[config.mk]
export PLATFORM = ihp-sg13g2
export DESIGN_NAME = exec_issue_arbiter_flat
export DESIGN_NICKNAME = d
export VERILOG_FILES = /design/src/rtl/exec_issue_arbiter_pkg.sv /design/src/rtl/exec_issue_arbiter_if.sv /design/src/rtl/exec_issue_arbiter_rr_arbiter2.sv /design/src/rtl/exec_issue_arbiter.sv /design/src/flat_wrapper.sv
export SDC_FILE = /design/constraint.sdc
export NUM_CORES = 1
export LEC_CHECK = 0
export BUFFER_PORTS_ARGS = -buffer_cell sg13g2_buf_2
export CORE_ASPECT_RATIO = 1.1
export CORE_MARGIN = 18
export CORE_UTILIZATION = 30
export DETAILED_ROUTE_END_ITERATION = 8
export PLACE_DENSITY_LB_ADDON = 0.1
export SYNTH_ARGS = -nofsm -noshare
export SYNTH_HDL_FRONTEND = slang
export SYNTH_SLANG_ARGS = --single-unit
[constraint.sdc]
create_clock -name clk -period 0.98 [get_ports clk]
set_input_delay 0.098 -clock clk [delete_from_list [all_inputs] [get_ports clk]]
set_output_delay 0.098 -clock clk [all_outputs]
set_load 0.005 [all_outputs]
[src/rtl/exec_issue_arbiter_pkg.sv]
// Shared definitions for the exec issue controller: FSM states, default
// datapath latency, instruction field positions and the in-flight tag record.
package sched_pkg;

  typedef enum logic [1:0] {
    RUN,
    DRAIN,
    HALTED
  } state_t;

  localparam int unsigned LAT_DEFAULT = 2;

  localparam int unsigned OP_BIT   = 31;
  localparam int unsigned CIN_BIT  = 30;
  localparam int unsigned ADDR_MSB = 23;
  localparam int unsigned ADDR_LSB = 16;
  localparam int unsigned X_MSB    = 15;
  localparam int unsigned X_LSB    = 8;
  localparam int unsigned Y_MSB    = 7;
  localparam int unsigned Y_LSB    = 0;

  typedef struct packed {
    logic       valid;
    logic       id;
    logic [7:0] addr;
    logic       op;
  } tag_t;

  function automatic tag_t make_tag(input logic id, input logic [31:0] instr);
    tag_t t;
    t.valid = 1'b1;
    t.id    = id;
    t.addr  = instr[ADDR_MSB:ADDR_LSB];
    t.op    = instr[OP_BIT];
    return t;
  endfunction

endpackage

[src/rtl/exec_issue_arbiter_if.sv]
// Requester, datapath, response and halt signals of the exec issue controller.
// slave: the controller side; master: the surrounding requesters/datapath.
interface exec_issue_arbiter_if;
  logic        req0_valid;
  logic [31:0] req0_instr;
  logic        req0_ready;
  logic        req1_valid;
  logic [31:0] req1_instr;
  logic        req1_ready;
  logic        dp_valid;
  logic [31:0] dp_instr;
  logic        dp_cin;
  logic [7:0]  dp_result;
  logic        dp_cout;
  logic        rsp_valid;
  logic        rsp_id;
  logic [7:0]  rsp_addr;
  logic [7:0]  rsp_data;
  logic        rsp_cout;
  logic        halt_req;
  logic        halted;
  logic        busy;

  modport slave (
    input  req0_valid, req0_instr, req1_valid, req1_instr,
           dp_result, dp_cout, halt_req,
    output req0_ready, req1_ready, dp_valid, dp_instr, dp_cin,
           rsp_valid, rsp_id, rsp_addr, rsp_data, rsp_cout, halted, busy
  );

  modport master (
    output req0_valid, req0_instr, req1_valid, req1_instr,
           dp_result, dp_cout, halt_req,
    input  req0_ready, req1_ready, dp_valid, dp_instr, dp_cin,
           rsp_valid, rsp_id, rsp_addr, rsp_data, rsp_cout, halted, busy
  );
endinterface

[src/rtl/exec_issue_arbiter_rr_arbiter2.sv]
// Two-port arbiter producing a one-hot grant.
// Macro ISSUE_RR_EN: defined -> round-robin against last_grant;
// undefined -> fixed priority, port 0 always wins (no last_grant input).
module rr_arbiter2 (
  input  logic [1:0] req,
`ifdef ISSUE_RR_EN
  input  logic       last_grant,
`endif
  output logic [1:0] grant
);

  // Select one valid requester
  always_comb begin
    grant = '0;
`ifdef ISSUE_RR_EN
    if (req == 2'b11) grant = last_grant ? 2'b01 : 2'b10;
    else              grant = req;
`else
    if (req[0])      grant = 2'b01;
    else if (req[1]) grant = 2'b10;
`endif
  end

endmodule

[src/rtl/exec_issue_arbiter.sv]
// Issue controller for the 8-bit add/AND execute datapath: arbitrates two
// requesters, tracks in-flight ops in a LAT-deep tag pipeline, returns
// results to their owner, and provides a drain/halt sequence.
// Macro ISSUE_RR_EN: round-robin arbitration when defined, fixed priority
// (port 0 first) otherwise.
module exec_issue_arbiter
  import sched_pkg::*;
#(
  parameter int unsigned LAT = LAT_DEFAULT
) (
  input logic                 clk,
  input logic                 reset,
  exec_issue_arbiter_if.slave bus
);

  state_t      state, state_next;
  tag_t        tags [LAT];
  logic [1:0]  grant;
  logic        grant_ok;
  logic        issue;
  logic        issue_id;
  logic [31:0] issue_instr;
  logic        pending;
  logic        any_valid;

`ifdef ISSUE_RR_EN
  logic last_grant;

  rr_arbiter2 u_arb (
    .req        ({bus.req1_valid, bus.req0_valid}),
    .last_grant (last_grant),
    .grant      (grant)
  );

  // Remember the most recent winner; only an actual issue moves it
  always_ff @(posedge clk) begin
    if (reset)      last_grant <= 1'b1;
    else if (issue) last_grant <= issue_id;
  end
`else
  rr_arbiter2 u_arb (
    .req   ({bus.req1_valid, bus.req0_valid}),
    .grant (grant)
  );
`endif

  // Grant, handshake and datapath drive
  always_comb begin
    grant_ok       = (state == RUN) && !bus.halt_req && !reset;
    bus.req0_ready = grant_ok & grant[0];
    bus.req1_ready = grant_ok & grant[1];
    issue          = grant_ok & (|grant);
    issue_id       = grant[1];
    issue_instr    = issue_id ? bus.req1_instr : bus.req0_instr;
    bus.dp_valid   = issue;
    bus.dp_instr   = issue ? issue_instr : '0;
    bus.dp_cin     = issue & issue_instr[OP_BIT] & issue_instr[CIN_BIT];
  end

  // Tag pipeline: shifts every cycle, stage 0 loads on issue
  always_ff @(posedge clk) begin
    if (reset) begin
      for (int unsigned i = 0; i < LAT; i++) tags[i] <= '0;
    end else begin
      tags[0] <= issue ? make_tag(issue_id, issue_instr) : '0;
      for (int unsigned i = 1; i < LAT; i++) tags[i] <= tags[i-1];
    end
  end

  // Occupancy: pending ignores the last stage, which empties this cycle
  always_comb begin
    pending   = 1'b0;
    any_valid = 1'b0;
    for (int unsigned i = 0; i < LAT; i++) begin
      any_valid = any_valid | tags[i].valid;
      if (i + 1 < LAT) pending = pending | tags[i].valid;
    end
  end

  // Retire from the last tag stage
  always_comb begin
    bus.rsp_valid = tags[LAT-1].valid & !reset;
    bus.rsp_id    = bus.rsp_valid & tags[LAT-1].id;
    bus.rsp_addr  = bus.rsp_valid ? tags[LAT-1].addr : '0;
    bus.rsp_data  = bus.rsp_valid ? bus.dp_result : '0;
    bus.rsp_cout  = bus.rsp_valid & tags[LAT-1].op & bus.dp_cout;
    bus.busy      = any_valid & !reset;
    bus.halted    = (state == HALTED) & !reset;
  end

  // State register
  always_ff @(posedge clk) begin
    if (reset) state <= RUN;
    else       state <= state_next;
  end

  // Next state. Emptiness is judged on the stages that survive this cycle's
  // shift, so HALTED is reached the cycle after the last retire, and straight
  // from RUN when nothing is in flight beyond the retiring stage.
  always_comb begin
    state_next = state;
    unique case (state)
      RUN:     if (bus.halt_req) state_next = pending ? DRAIN : HALTED;
      DRAIN:   if (!pending)     state_next = bus.halt_req ? HALTED : RUN;
      HALTED:  if (!bus.halt_req) state_next = RUN;
      default: state_next = RUN;
    endcase
  end

endmodule

[src/flat_wrapper.sv]
// flat-port wrapper written by rule: the top's interface ports become plain ports
module exec_issue_arbiter_flat import sched_pkg::*;
#(
  parameter int unsigned LAT = LAT_DEFAULT
)
  (clk, reset, bus_req0_valid, bus_req0_instr, bus_req1_valid, bus_req1_instr, bus_dp_result, bus_dp_cout, bus_halt_req, bus_req0_ready, bus_req1_ready, bus_dp_valid, bus_dp_instr, bus_dp_cin, bus_rsp_valid, bus_rsp_id, bus_rsp_addr, bus_rsp_data, bus_rsp_cout, bus_halted, bus_busy);
  exec_issue_arbiter_if bus_i ();
  input logic clk;
  input logic reset;
  input wire logic [$bits(bus_i.req0_valid)-1:0] bus_req0_valid;
  input wire logic [$bits(bus_i.req0_instr)-1:0] bus_req0_instr;
  input wire logic [$bits(bus_i.req1_valid)-1:0] bus_req1_valid;
  input wire logic [$bits(bus_i.req1_instr)-1:0] bus_req1_instr;
  input wire logic [$bits(bus_i.dp_result)-1:0] bus_dp_result;
  input wire logic [$bits(bus_i.dp_cout)-1:0] bus_dp_cout;
  input wire logic [$bits(bus_i.halt_req)-1:0] bus_halt_req;
  output wire logic [$bits(bus_i.req0_ready)-1:0] bus_req0_ready;
  output wire logic [$bits(bus_i.req1_ready)-1:0] bus_req1_ready;
  output wire logic [$bits(bus_i.dp_valid)-1:0] bus_dp_valid;
  output wire logic [$bits(bus_i.dp_instr)-1:0] bus_dp_instr;
  output wire logic [$bits(bus_i.dp_cin)-1:0] bus_dp_cin;
  output wire logic [$bits(bus_i.rsp_valid)-1:0] bus_rsp_valid;
  output wire logic [$bits(bus_i.rsp_id)-1:0] bus_rsp_id;
  output wire logic [$bits(bus_i.rsp_addr)-1:0] bus_rsp_addr;
  output wire logic [$bits(bus_i.rsp_data)-1:0] bus_rsp_data;
  output wire logic [$bits(bus_i.rsp_cout)-1:0] bus_rsp_cout;
  output wire logic [$bits(bus_i.halted)-1:0] bus_halted;
  output wire logic [$bits(bus_i.busy)-1:0] bus_busy;
  assign bus_i.req0_valid = bus_req0_valid;
  assign bus_i.req0_instr = bus_req0_instr;
  assign bus_i.req1_valid = bus_req1_valid;
  assign bus_i.req1_instr = bus_req1_instr;
  assign bus_i.dp_result = bus_dp_result;
  assign bus_i.dp_cout = bus_dp_cout;
  assign bus_i.halt_req = bus_halt_req;
  assign bus_req0_ready = bus_i.req0_ready;
  assign bus_req1_ready = bus_i.req1_ready;
  assign bus_dp_valid = bus_i.dp_valid;
  assign bus_dp_instr = bus_i.dp_instr;
  assign bus_dp_cin = bus_i.dp_cin;
  assign bus_rsp_valid = bus_i.rsp_valid;
  assign bus_rsp_id = bus_i.rsp_id;
  assign bus_rsp_addr = bus_i.rsp_addr;
  assign bus_rsp_data = bus_i.rsp_data;
  assign bus_rsp_cout = bus_i.rsp_cout;
  assign bus_halted = bus_i.halted;
  assign bus_busy = bus_i.busy;
  exec_issue_arbiter #(.LAT(LAT)) u_core (.clk(clk), .reset(reset), .bus(bus_i));
endmodule
==> results of run 1 <==
state kept, by name, indices dropped and copies added, names as in the netlist:
register,count
u_core.state,2
u_core.tags,22
worst max-delay path by stage:
stage	from	end	slack, ps	cells past startpoint
floorplan	u_core.state[1]	u_core.tags[0][8]	150	5
global placement	u_core.state[1]	bus_dp_instr[17]	1	6
detailed placement	u_core.state[1]	bus_dp_instr[28]	-20	6
CTS	u_core.state[0]	bus_dp_instr[6]	-180	6
global route	u_core.state[1]	bus_dp_instr[20]	-250	6
finish	u_core.state[1]	bus_dp_instr[21]	-160	6
routing by layer:
metal / vias to the layer above / routed length (um) / track usage, %
Metal1: 1009 / - / -
Metal2: 699 / 4470 / 15.15
Metal3: 5 / 3570 / 9.757
Metal4: 0 / 47 / 0
Metal5: - / 0 / 0
worst max-delay path: stages (launching register included):
cell and delay (ps):
dfrbpq_2 190, nor4_2 150, o21ai_1 140, buf_4 140, buf_8 90, a21oi_2 60
buf_2 80
kinds of logic after synthesis:
| group | synth area share, % |
|---|---|
| DFF | 40.65 |
| AOI/OAI and AO/OA | 19.89 |
| buffers and inverters | 8.532 |
| other | 0.2509 |
| muxes | 0.6274 |
| and+or+nand+nor | 30.05 |
stage by stage:
| stage | cell area [um^2] | hold slack (ps) | worst slack (ps) | power, mW | utilization (%) |
|---|---|---|---|---|---|
| finish | 4794 | 85.76 | -159.9 | 2.155 | 50.44 |
| global route | 4794 | 88.91 | -249.7 | 2.248 | 50.44 |
| CTS | 4690 | 83.59 | -176.1 | 2.151 | 49.35 |
| detailed placement | 4376 | 247.8 | -24.60 | 1.732 | 46.05 |
| global placement | 4376 | 247.8 | 1.150 | 1.727 | 46.05 |
| floorplan | 3059 | 156.7 | 151.7 | 1.550 | - |
layout by cell type (no fill, tap or decap), drive strengths merged:
cell,instances
tiehi,24
nand3,2
nor4,1
buf,183
nor3,3
nand2b,3
nand2,64
o21ai,1
nor2b,12
and3,1
inv,5
mux2,1
nor2,1
dfrbpq,24
a21oi,42
and2,20
what timing repair did:
item                       4_1_cts  5_1_grt
hold endpoints to repair         0        0
gates cloned                     0        0
resized for setup               21       14
pin swaps                        1        1
setup buffers                   10        3
setup endpoints to repair       35       54
cell type report:
class	count	area, um^2	share of cell area [%]
Sequential cell	24	1178	24.56
Timing Repair Buffer	178	1825	38.08
Multi-Input combinational cell	151	1504	31.38
Clock buffer	5	72.58	1.514
Tie cell	24	174.2	3.634
Inverter	5	39.92	0.8327
power by group:
part / total (mW) / switching [mW] / internal, mW
combinational: 0.415 / 0.186 / 0.229
sequential: 1.36 / 0.00408 / 1.36
clock: 0.377 / 0.189 / 0.188
==> flow_summary.yaml, run 1 <==
run_status:
  status: "finished, violations left"
  violations: "setup timing"
drt:
  viasPerCell: 4.426
  dr.pass1.iters: 4
  vias: 1713
  routed_wl_mm: 8.088
  drc: 0
  drtIter0Drc: 57
  wl_per_cell_um: 20.90
  ant_nets: 0
worst_setup_path:
  cp-start-kind: "flop"
  reg2regPathDepth: 6
  worst-r2r-setup-slack_ps: 10
  arrival_ps: 1040
  r2r-end: "u_core.tags[0][4]"
  path_class: "flop to output pin"
  crit_path_max_fanout: 6
  worstPathRequired_ps: 880
  endpoint_kind: "output pin"
  r2r-start: "u_core.state[1]"
clock_tree:
  postCtsHoldBufs: 0
  cts_buffer_depth: 2
  clkTransAtPathRegs_ps: 40
  cts_tree: "built"
  clkSinkCount: 24
  htreeDepth: 2
  cts_buffers: 5
  root_buffer: "buf_4"
  clk-insertion-delay-late_ps: 190
yosys:
  ys.flop_type: "dfrbpq_1"
  seq_area_frac_synth_pct: 40.65
  yosysUniqueCellTypes: 21
  synth_area_per_cell_um2: 14.68
  synth_area_leaders: "dfrbpq_1 (41%), a21oi_2 (17%), nand2_1 (16%), and2_1 (6.3%), nor2b_1 (3.8%)"
  yosysWarnings: 1
  yosysTopAreaCell: "dfrbpq_1"
  synth.top_cell.area_share_pct: 40.65
  synth_most_common_cell: "nand2_1"
  synth_cells: 197
  synth_area_mm2: 0.002892
  ys_ff_latch: 24
  synth.top_cells.by_count: "nand2_1 (64), a21oi_2 (34), dfrbpq_1 (24), and2_1 (20), nor2b_1 (12)"
power:
  p_leak_nw: 323.8
  power.density_mw_per_mm2: 449.5
  ir_drop_uv: 3676
sta:
  hold_viol_final: 0
  layout_min_cycle_time_ps: 1140
  relSlewSlack_pct: 92.38
  finClkSkew_ps: 0.6958
  fin_crit_sh_pct: 116.3
  finalSetupViolCount: 34
  worst_pin_slew_ps: 191.0
  rsz0062_at_grt: "yes"
  drv_fanout: 0
  slew_violations: 0
  max_freq_ghz: 0.8773
  tns_ps: -4847
  setup_ws_ps: -159.9
grt:
  grt_pass1_wl_mm: 12.02
  grt_pass1_vias: 1842
  grt_max_degree: 9
  overflow: 0
  grt_antenna_before_repair: 0
  grt_usage_pct: 6.044
floorplan:
  die_w_um: 129.6
  fp.dieArea_mm2: 0.01801
  die_h_um: 139.0
  n_tap_cell: 0
  rows: 27
  start_util_pct: 30.43
  core-area_mm2: 0.009504
  io_pins: 135
placed_design:
  hpwl_mm: 6.849
  place_congestion: 0.5654
  dp_cells: 370
  io_buffer_count: 134
hold_path:
  hold_class: "primary input to flop"
  min_to: "u_core.state[1]"
  hold_depth: 3
  hold_start: "bus_halt_req"
layout:
  nNetsFinal: 467
  layout.cells.non_filler: 387
  diodes: 0
  drive_gt1_share_pct: 53.49
  fill_cells: 597
  syn2layout_area_growth_pct: 65.75
flow_run:
  drv_cap: 0
Power figures use the tool's default switching activity.
==> inputs of run 2 (changes only) <==
SETUP_SLACK_MARGIN = 0.15   (was default)
==> run 2 against run 1 <==
Compared with the run above:
- the flow still finishes with violations (setup timing)
- worst hold slack improved by 6.4 ps
- count of clock-buffer cells in the layout stayed put
- die area unchanged
- utilization rose by 1.5 points
- largest power group unchanged
- critical endpoint unchanged
- largest cell class unchanged
- setup slack got worse by 4.9 ps
- clock skew hardly changed
- non-clock buffer count grew 2
- via count up 0.82%
- critical path depth unchanged
==> flow_summary.yaml, run 2 (same netlist as run 1, synthesis figures left out) <==
run_status:
  status: "finished, violations left"
  violations: "setup timing"
worst_setup_path:
  cp-start-kind: "flop"
  path_class: "flop to output pin"
  crit_path_max_fanout: 6
  max_stage_delay_ps: 190
  arrival_ps: 1050
  worstPathRequired_ps: 880
  path_cells: "nor4_2, o21ai_1, buf_4, buf_8, a21oi_2, buf_2"
  endpoint_kind: "output pin"
  critPathSlowestCell: "dfrbpq_1"
power:
  pwr-share-clk_pct: 17.4
  power.density_mw_per_mm2: 439.8
  p_switching_mw: 0.3864
  swShare_pct: 17.79
  p_leak_nw: 320.4
  combPwrFrac_pct: 19.9
  p_total_mw: 2.171
  internal_power_mw: 1.785
  ir_drop_uv: 3263
  p_seq_share_pct: 62.7
layout:
  final_common_cell: "buf_2"
  layout_common_cells: "buf_2 (139), nand2_1 (64), a21oi_2 (42)"
  largest_registers: "u_core.tags: 22 flops, u_core.state: 2 flops"
  largest_reg_flops: 22
  regMostFlops: "u_core.tags"
  layout.cells.non_filler: 389
  syn2layout_area_growth_pct: 70.70
  diodes: 0
  drive_gt1_share_pct: 55.27
  post-route-util_pct: 51.95
  nNetsFinal: 469
flow_run:
  drv_cap: 0
clock_tree:
  htreeDepth: 2
  cts_tree: "built"
  postCtsHoldBufs: 0
  cts_buffers: 5
  root_buffer: "buf_4"
  clk-insertion-delay-late_ps: 190
  clkSinkCount: 24
  clkTransAtPathRegs_ps: 40
  cts_buffer_depth: 2
sta:
  finClkSkew_ps: 0.7534
  max_freq_ghz: 0.8735
  setup_ws_ps: -164.8
  fin_crit_sh_pct: 116.8
  tns_ps: -4586
  whs_ps: 92.19
  relSlewSlack_pct: 92.15
  worst_pin_slew_ps: 196.9
  rsz0062_at_grt: "yes"
  hold_viol_final: 0
  layout_min_cycle_time_ps: 1145
  drv_fanout: 0
  slew_violations: 0
  finalSetupViolCount: 35
placed_design:
  dp_cells: 370
  hpwl_mm: 6.849
  io_buffer_count: 134
  place_congestion: 0.5654
grt:
  overflow: 0
  grt_pass1_vias: 1846
  grt_max_degree: 9
  grt_usage_pct: 6.145
  grt_pass1_wl_mm: 12.25
  grt_antenna_before_repair: 0
floorplan:
  start_util_pct: 30.43
  fp.dieArea_mm2: 0.01801
  die_h_um: 139.0
  core-area_mm2: 0.009504
  n_tap_cell: 0
  die_w_um: 129.6
  rows: 27
  io_pins: 135
drt:
  vias: 1727
  routed_wl_mm: 8.202
  drc: 0
  drtIter0Drc: 68
  dr.pass1.iters: 4
  ant_nets: 0
  viasPerCell: 4.440
  wl_per_cell_um: 21.08
hold_path:
  hold_class: "primary input to flop"
==> run 2: area by class of cell <==
cell class / instances / area (um^2)
multi-input combinational: 151 / 1524
inverter: 5 / 43.55
clock buffer: 5 / 72.58
fill: 584 / 4567
timing repair buffer: 180 / 1947
tie: 24 / 174.2
sequential: 24 / 1176
==> run 2: final timing paths <==
check | from | to | slack, ps | depth (start not counted)
setup reg to reg | u_core.state[0] | u_core.tags[0][1] | -30 | 7
hold / removal | bus_halt_req | u_core.state[1] | 90 | 3
setup / recovery | u_core.state[0] | bus_dp_instr[21] | -160 | 6
hold reg to reg | u_core.tags[0][6] | u_core.tags[0][17] | 260 | 1
==> run 2: through the flow <==
stage                     area, um^2  setup slack, ps
after detailed placement        4376           -24.60
after global routing            4937           -239.1
final                           4937           -164.8
after floorplan                 3059            151.7
after CTS                       4826           -176.1
after global placement          4376            1.150
==> run 2: power by group through the flow <==
stage / Combinational (mW) / Clock [mW] / Sequential [mW]
after CTS: 0.417 / 0.394 / 1.36
after global routing: 0.470 / 0.434 / 1.36
after global placement: 0.350 / 0 / 1.38
after floorplan: 0.172 / 0 / 1.38
after detailed placement: 0.354 / 0 / 1.38
final: 0.432 / 0.378 / 1.36
==> run 2: critical path: cells and delay by family, from the launching register on <==
kind,cells,cell delay [ps]
buf+inv,3,310
compound gates,2,210
simple gates,1,150
flops,1,190
==> run 2: timing repair <==
action,CTS,global route
pin swaps,20,2
setup buffers,12,2
resized for setup,36,13
endpoints found under the hold margin,0,0
endpoints found under the setup margin,64,68
==> run 2: per-layer routing <==
metal | track usage (%) | routed length (um) | vias to the layer above
Metal5 | 0 | 0 | -
Metal3 | 9.776 | 3573 | 10
Metal1 | - | - | 1013
Metal4 | 0 | 28 | 0
Metal2 | 15.60 | 4599 | 704
==> inputs of run 3 (changes only) <==
ABC_CLOCK_PERIOD_IN_PS = 980   (was default)
MAX_ROUTING_LAYER = Metal4   (was default)
==> run 3 against run 2 <==
Compared with the run above:
- the flow still finishes with violations (setup timing)
- setup slack better by 17 ps
- worst hold slack better by 2.9 ps
- non-clock buffer count unchanged
- count of clock-buffer cells in the layout unchanged
- combinational power about the same
- critical path depth unchanged
- fmax up 1.5%
- sequential power about the same
- via count up 0.29%
- flip-flop and latch count unchanged
- critical path type unchanged
==> flow_summary.yaml, run 3 (same netlist as run 1, synthesis figures left out) <==
run_status:
  status: "finished, violations left"
  violations: "setup timing"
drt:
  dr.pass1.iters: 4
  wl_metal4_um: 82
  metal2Wirelength_mm: 4.519
  viasPerCell: 4.452
  drc: 0
  vias: 1732
  drtIter0Drc: 63
  routed_wl_mm: 8.174
  ant_nets: 0
  wl_per_cell_um: 21.01
  wl_metal3_mm: 3.572
worst_setup_path:
  crit_end: "bus_dp_instr[21]"
  crit_path_max_fanout: 6
  worstPathRequired_ps: 880
  path_class: "flop to output pin"
  arrival_ps: 1030
  reg2regPathDepth: 7
  endpoint_kind: "output pin"
  worst-r2r-setup-slack_ps: -30
  cp-start-kind: "flop"
  r2r-start: "u_core.state[0]"
  r2r-end: "u_core.tags[0][1]"
  worstSetupStartpoint: "u_core.state[0]"
power:
  p_seq_share_pct: 62.8
  internal_power_mw: 1.785
  ir_drop_uv: 3243
  pwr-share-clk_pct: 17.3
  p_switching_mw: 0.3817
  power.density_mw_per_mm2: 438.9
  swShare_pct: 17.62
  combPwrFrac_pct: 19.9
  p_leak_nw: 320.4
floorplan:
  start_util_pct: 30.43
  die_w_um: 129.6
  core-area_mm2: 0.009504
  rows: 27
  io_pins: 135
  fp.dieArea_mm2: 0.01801
  n_tap_cell: 0
  die_h_um: 139.0
sta:
  finalSetupViolCount: 35
  hold_viol_final: 0
  drv_fanout: 0
  slew_violations: 0
  finClkSkew_ps: 1.161
  relSlewSlack_pct: 92.19
  layout_min_cycle_time_ps: 1128
  setup_ws_ps: -148.1
  rsz0062_at_grt: "yes"
  tns_ps: -4477
  fin_crit_sh_pct: 115.1
  max_freq_ghz: 0.8864
  worst_pin_slew_ps: 195.8
clock_tree:
  clk-insertion-delay-late_ps: 190
  cts_buffers: 5
  htreeDepth: 2
  clkTransAtPathRegs_ps: 40
  clkSinkCount: 24
  root_buffer: "buf_4"
  cts_buffer_depth: 2
  cts_tree: "built"
layout:
  regMostFlops: "u_core.tags"
  layout_common_cells: "buf_2 (139), nand2_1 (64), a21oi_2 (42)"
  largest_registers: "u_core.tags: 22 flops, u_core.state: 2 flops"
  diodes: 0
  fill_cells: 584
  multiInputGateArea_mm2: 0.001524
  largest_reg_flops: 22
  final_common_cell: "buf_2"
  nNetsFinal: 469
  drive_gt1_share_pct: 55.27
  syn2layout_area_growth_pct: 70.70
  regArea_mm2: 0.001176
grt:
  grt_max_degree: 9
  grt_pass1_vias: 1865
  grt_usage_pct: 8.565
  overflow: 0
  grt_pass1_wl_mm: 12.23
  grt_antenna_before_repair: 0
flow_run:
  drv_cap: 0
hold_path:
  hold_start: "bus_halt_req"
  hold_class: "primary input to flop"
placed_design:
  post-place-ws_ps: -24.60
  place_congestion: 0.7089
  hpwl_mm: 6.849
  io_buffer_count: 134
-- run 3: cell counts in the layout (fill, tap and decap cells not counted) --
Identical to the previous run, type by type.
-- run 3: layout make-up --
class	count	area share [%]
multi-input combinational	151	30.87
tie	24	3.528
clock buffer	5	1.470
inverter	5	0.8820
timing repair buffer	180	39.43
sequential	24	23.81
-- run 3: how the worst min path moves through the flow --
| stage | end | cells after the start |
|---|---|---|
| 2_1_floorplan | u_core.state[1] | 1 |
| 3_3_place_gp | u_core.tags[0][18] | 1 |
| 3_5_place_dp | u_core.tags[0][17] | 1 |
| 4_1_cts | u_core.state[1] | 3 |
| 5_1_grt | u_core.state[1] | 3 |
| 6_report | u_core.state[1] | 3 |
-- run 3: power by group through the flow --
stage / clock [mW] / sequential (mW) / combinational, mW
after floorplan: 0 / 1.38 / 0.172
after global placement: 0 / 1.38 / 0.350
after detailed placement: 0 / 1.38 / 0.354
after CTS: 0.394 / 1.36 / 0.417
after global routing: 0.432 / 1.36 / 0.470
final: 0.374 / 1.36 / 0.431
-- run 3: worst max-delay path, cell delays in order (launching register included) --
cell and delay (ps):
dfrbpq_1 190, nor4_2 150, o21ai_1 140, buf_4 130, buf_8 90, a21oi_2 60
buf_2 80
-- run 3: metrics by stage --
step / power [mW] / cells / instance area [um^2] / utilization, % / hold slack, ps
detailed placement: 1.732 / 370 / 4376 / 46.05 / 247.8
floorplan: 1.550 / 220 / 3059 / - / 156.7
CTS: 2.171 / 387 / 4826 / 50.78 / 83.58
global placement: 1.727 / 370 / 4376 / 46.05 / 247.8
global route: 2.262 / 389 / 4937 / 51.95 / 92.80
finish: 2.167 / 389 / 4937 / 51.95 / 95.13
-- run 3: per-layer routing --
metal | GRT usage (%) | vias to the layer above | share of wire [%]
Metal5 | - | - | 0
Metal3 | 9.815 | 12 | 44
Metal1 | - | 1014 | -
Metal4 | 0 | 0 | 1.0
Metal2 | 15.41 | 706 | 55
-- run 3: what timing repair did --
item                                    in CTS  in global routing
resized for setup                           36                 13
hold buffers                                 0                  0
setup buffers                               12                  2
pin swaps                                   20                  2
hold endpoints to repair                     0                  0
endpoints found under the setup margin      64                 68
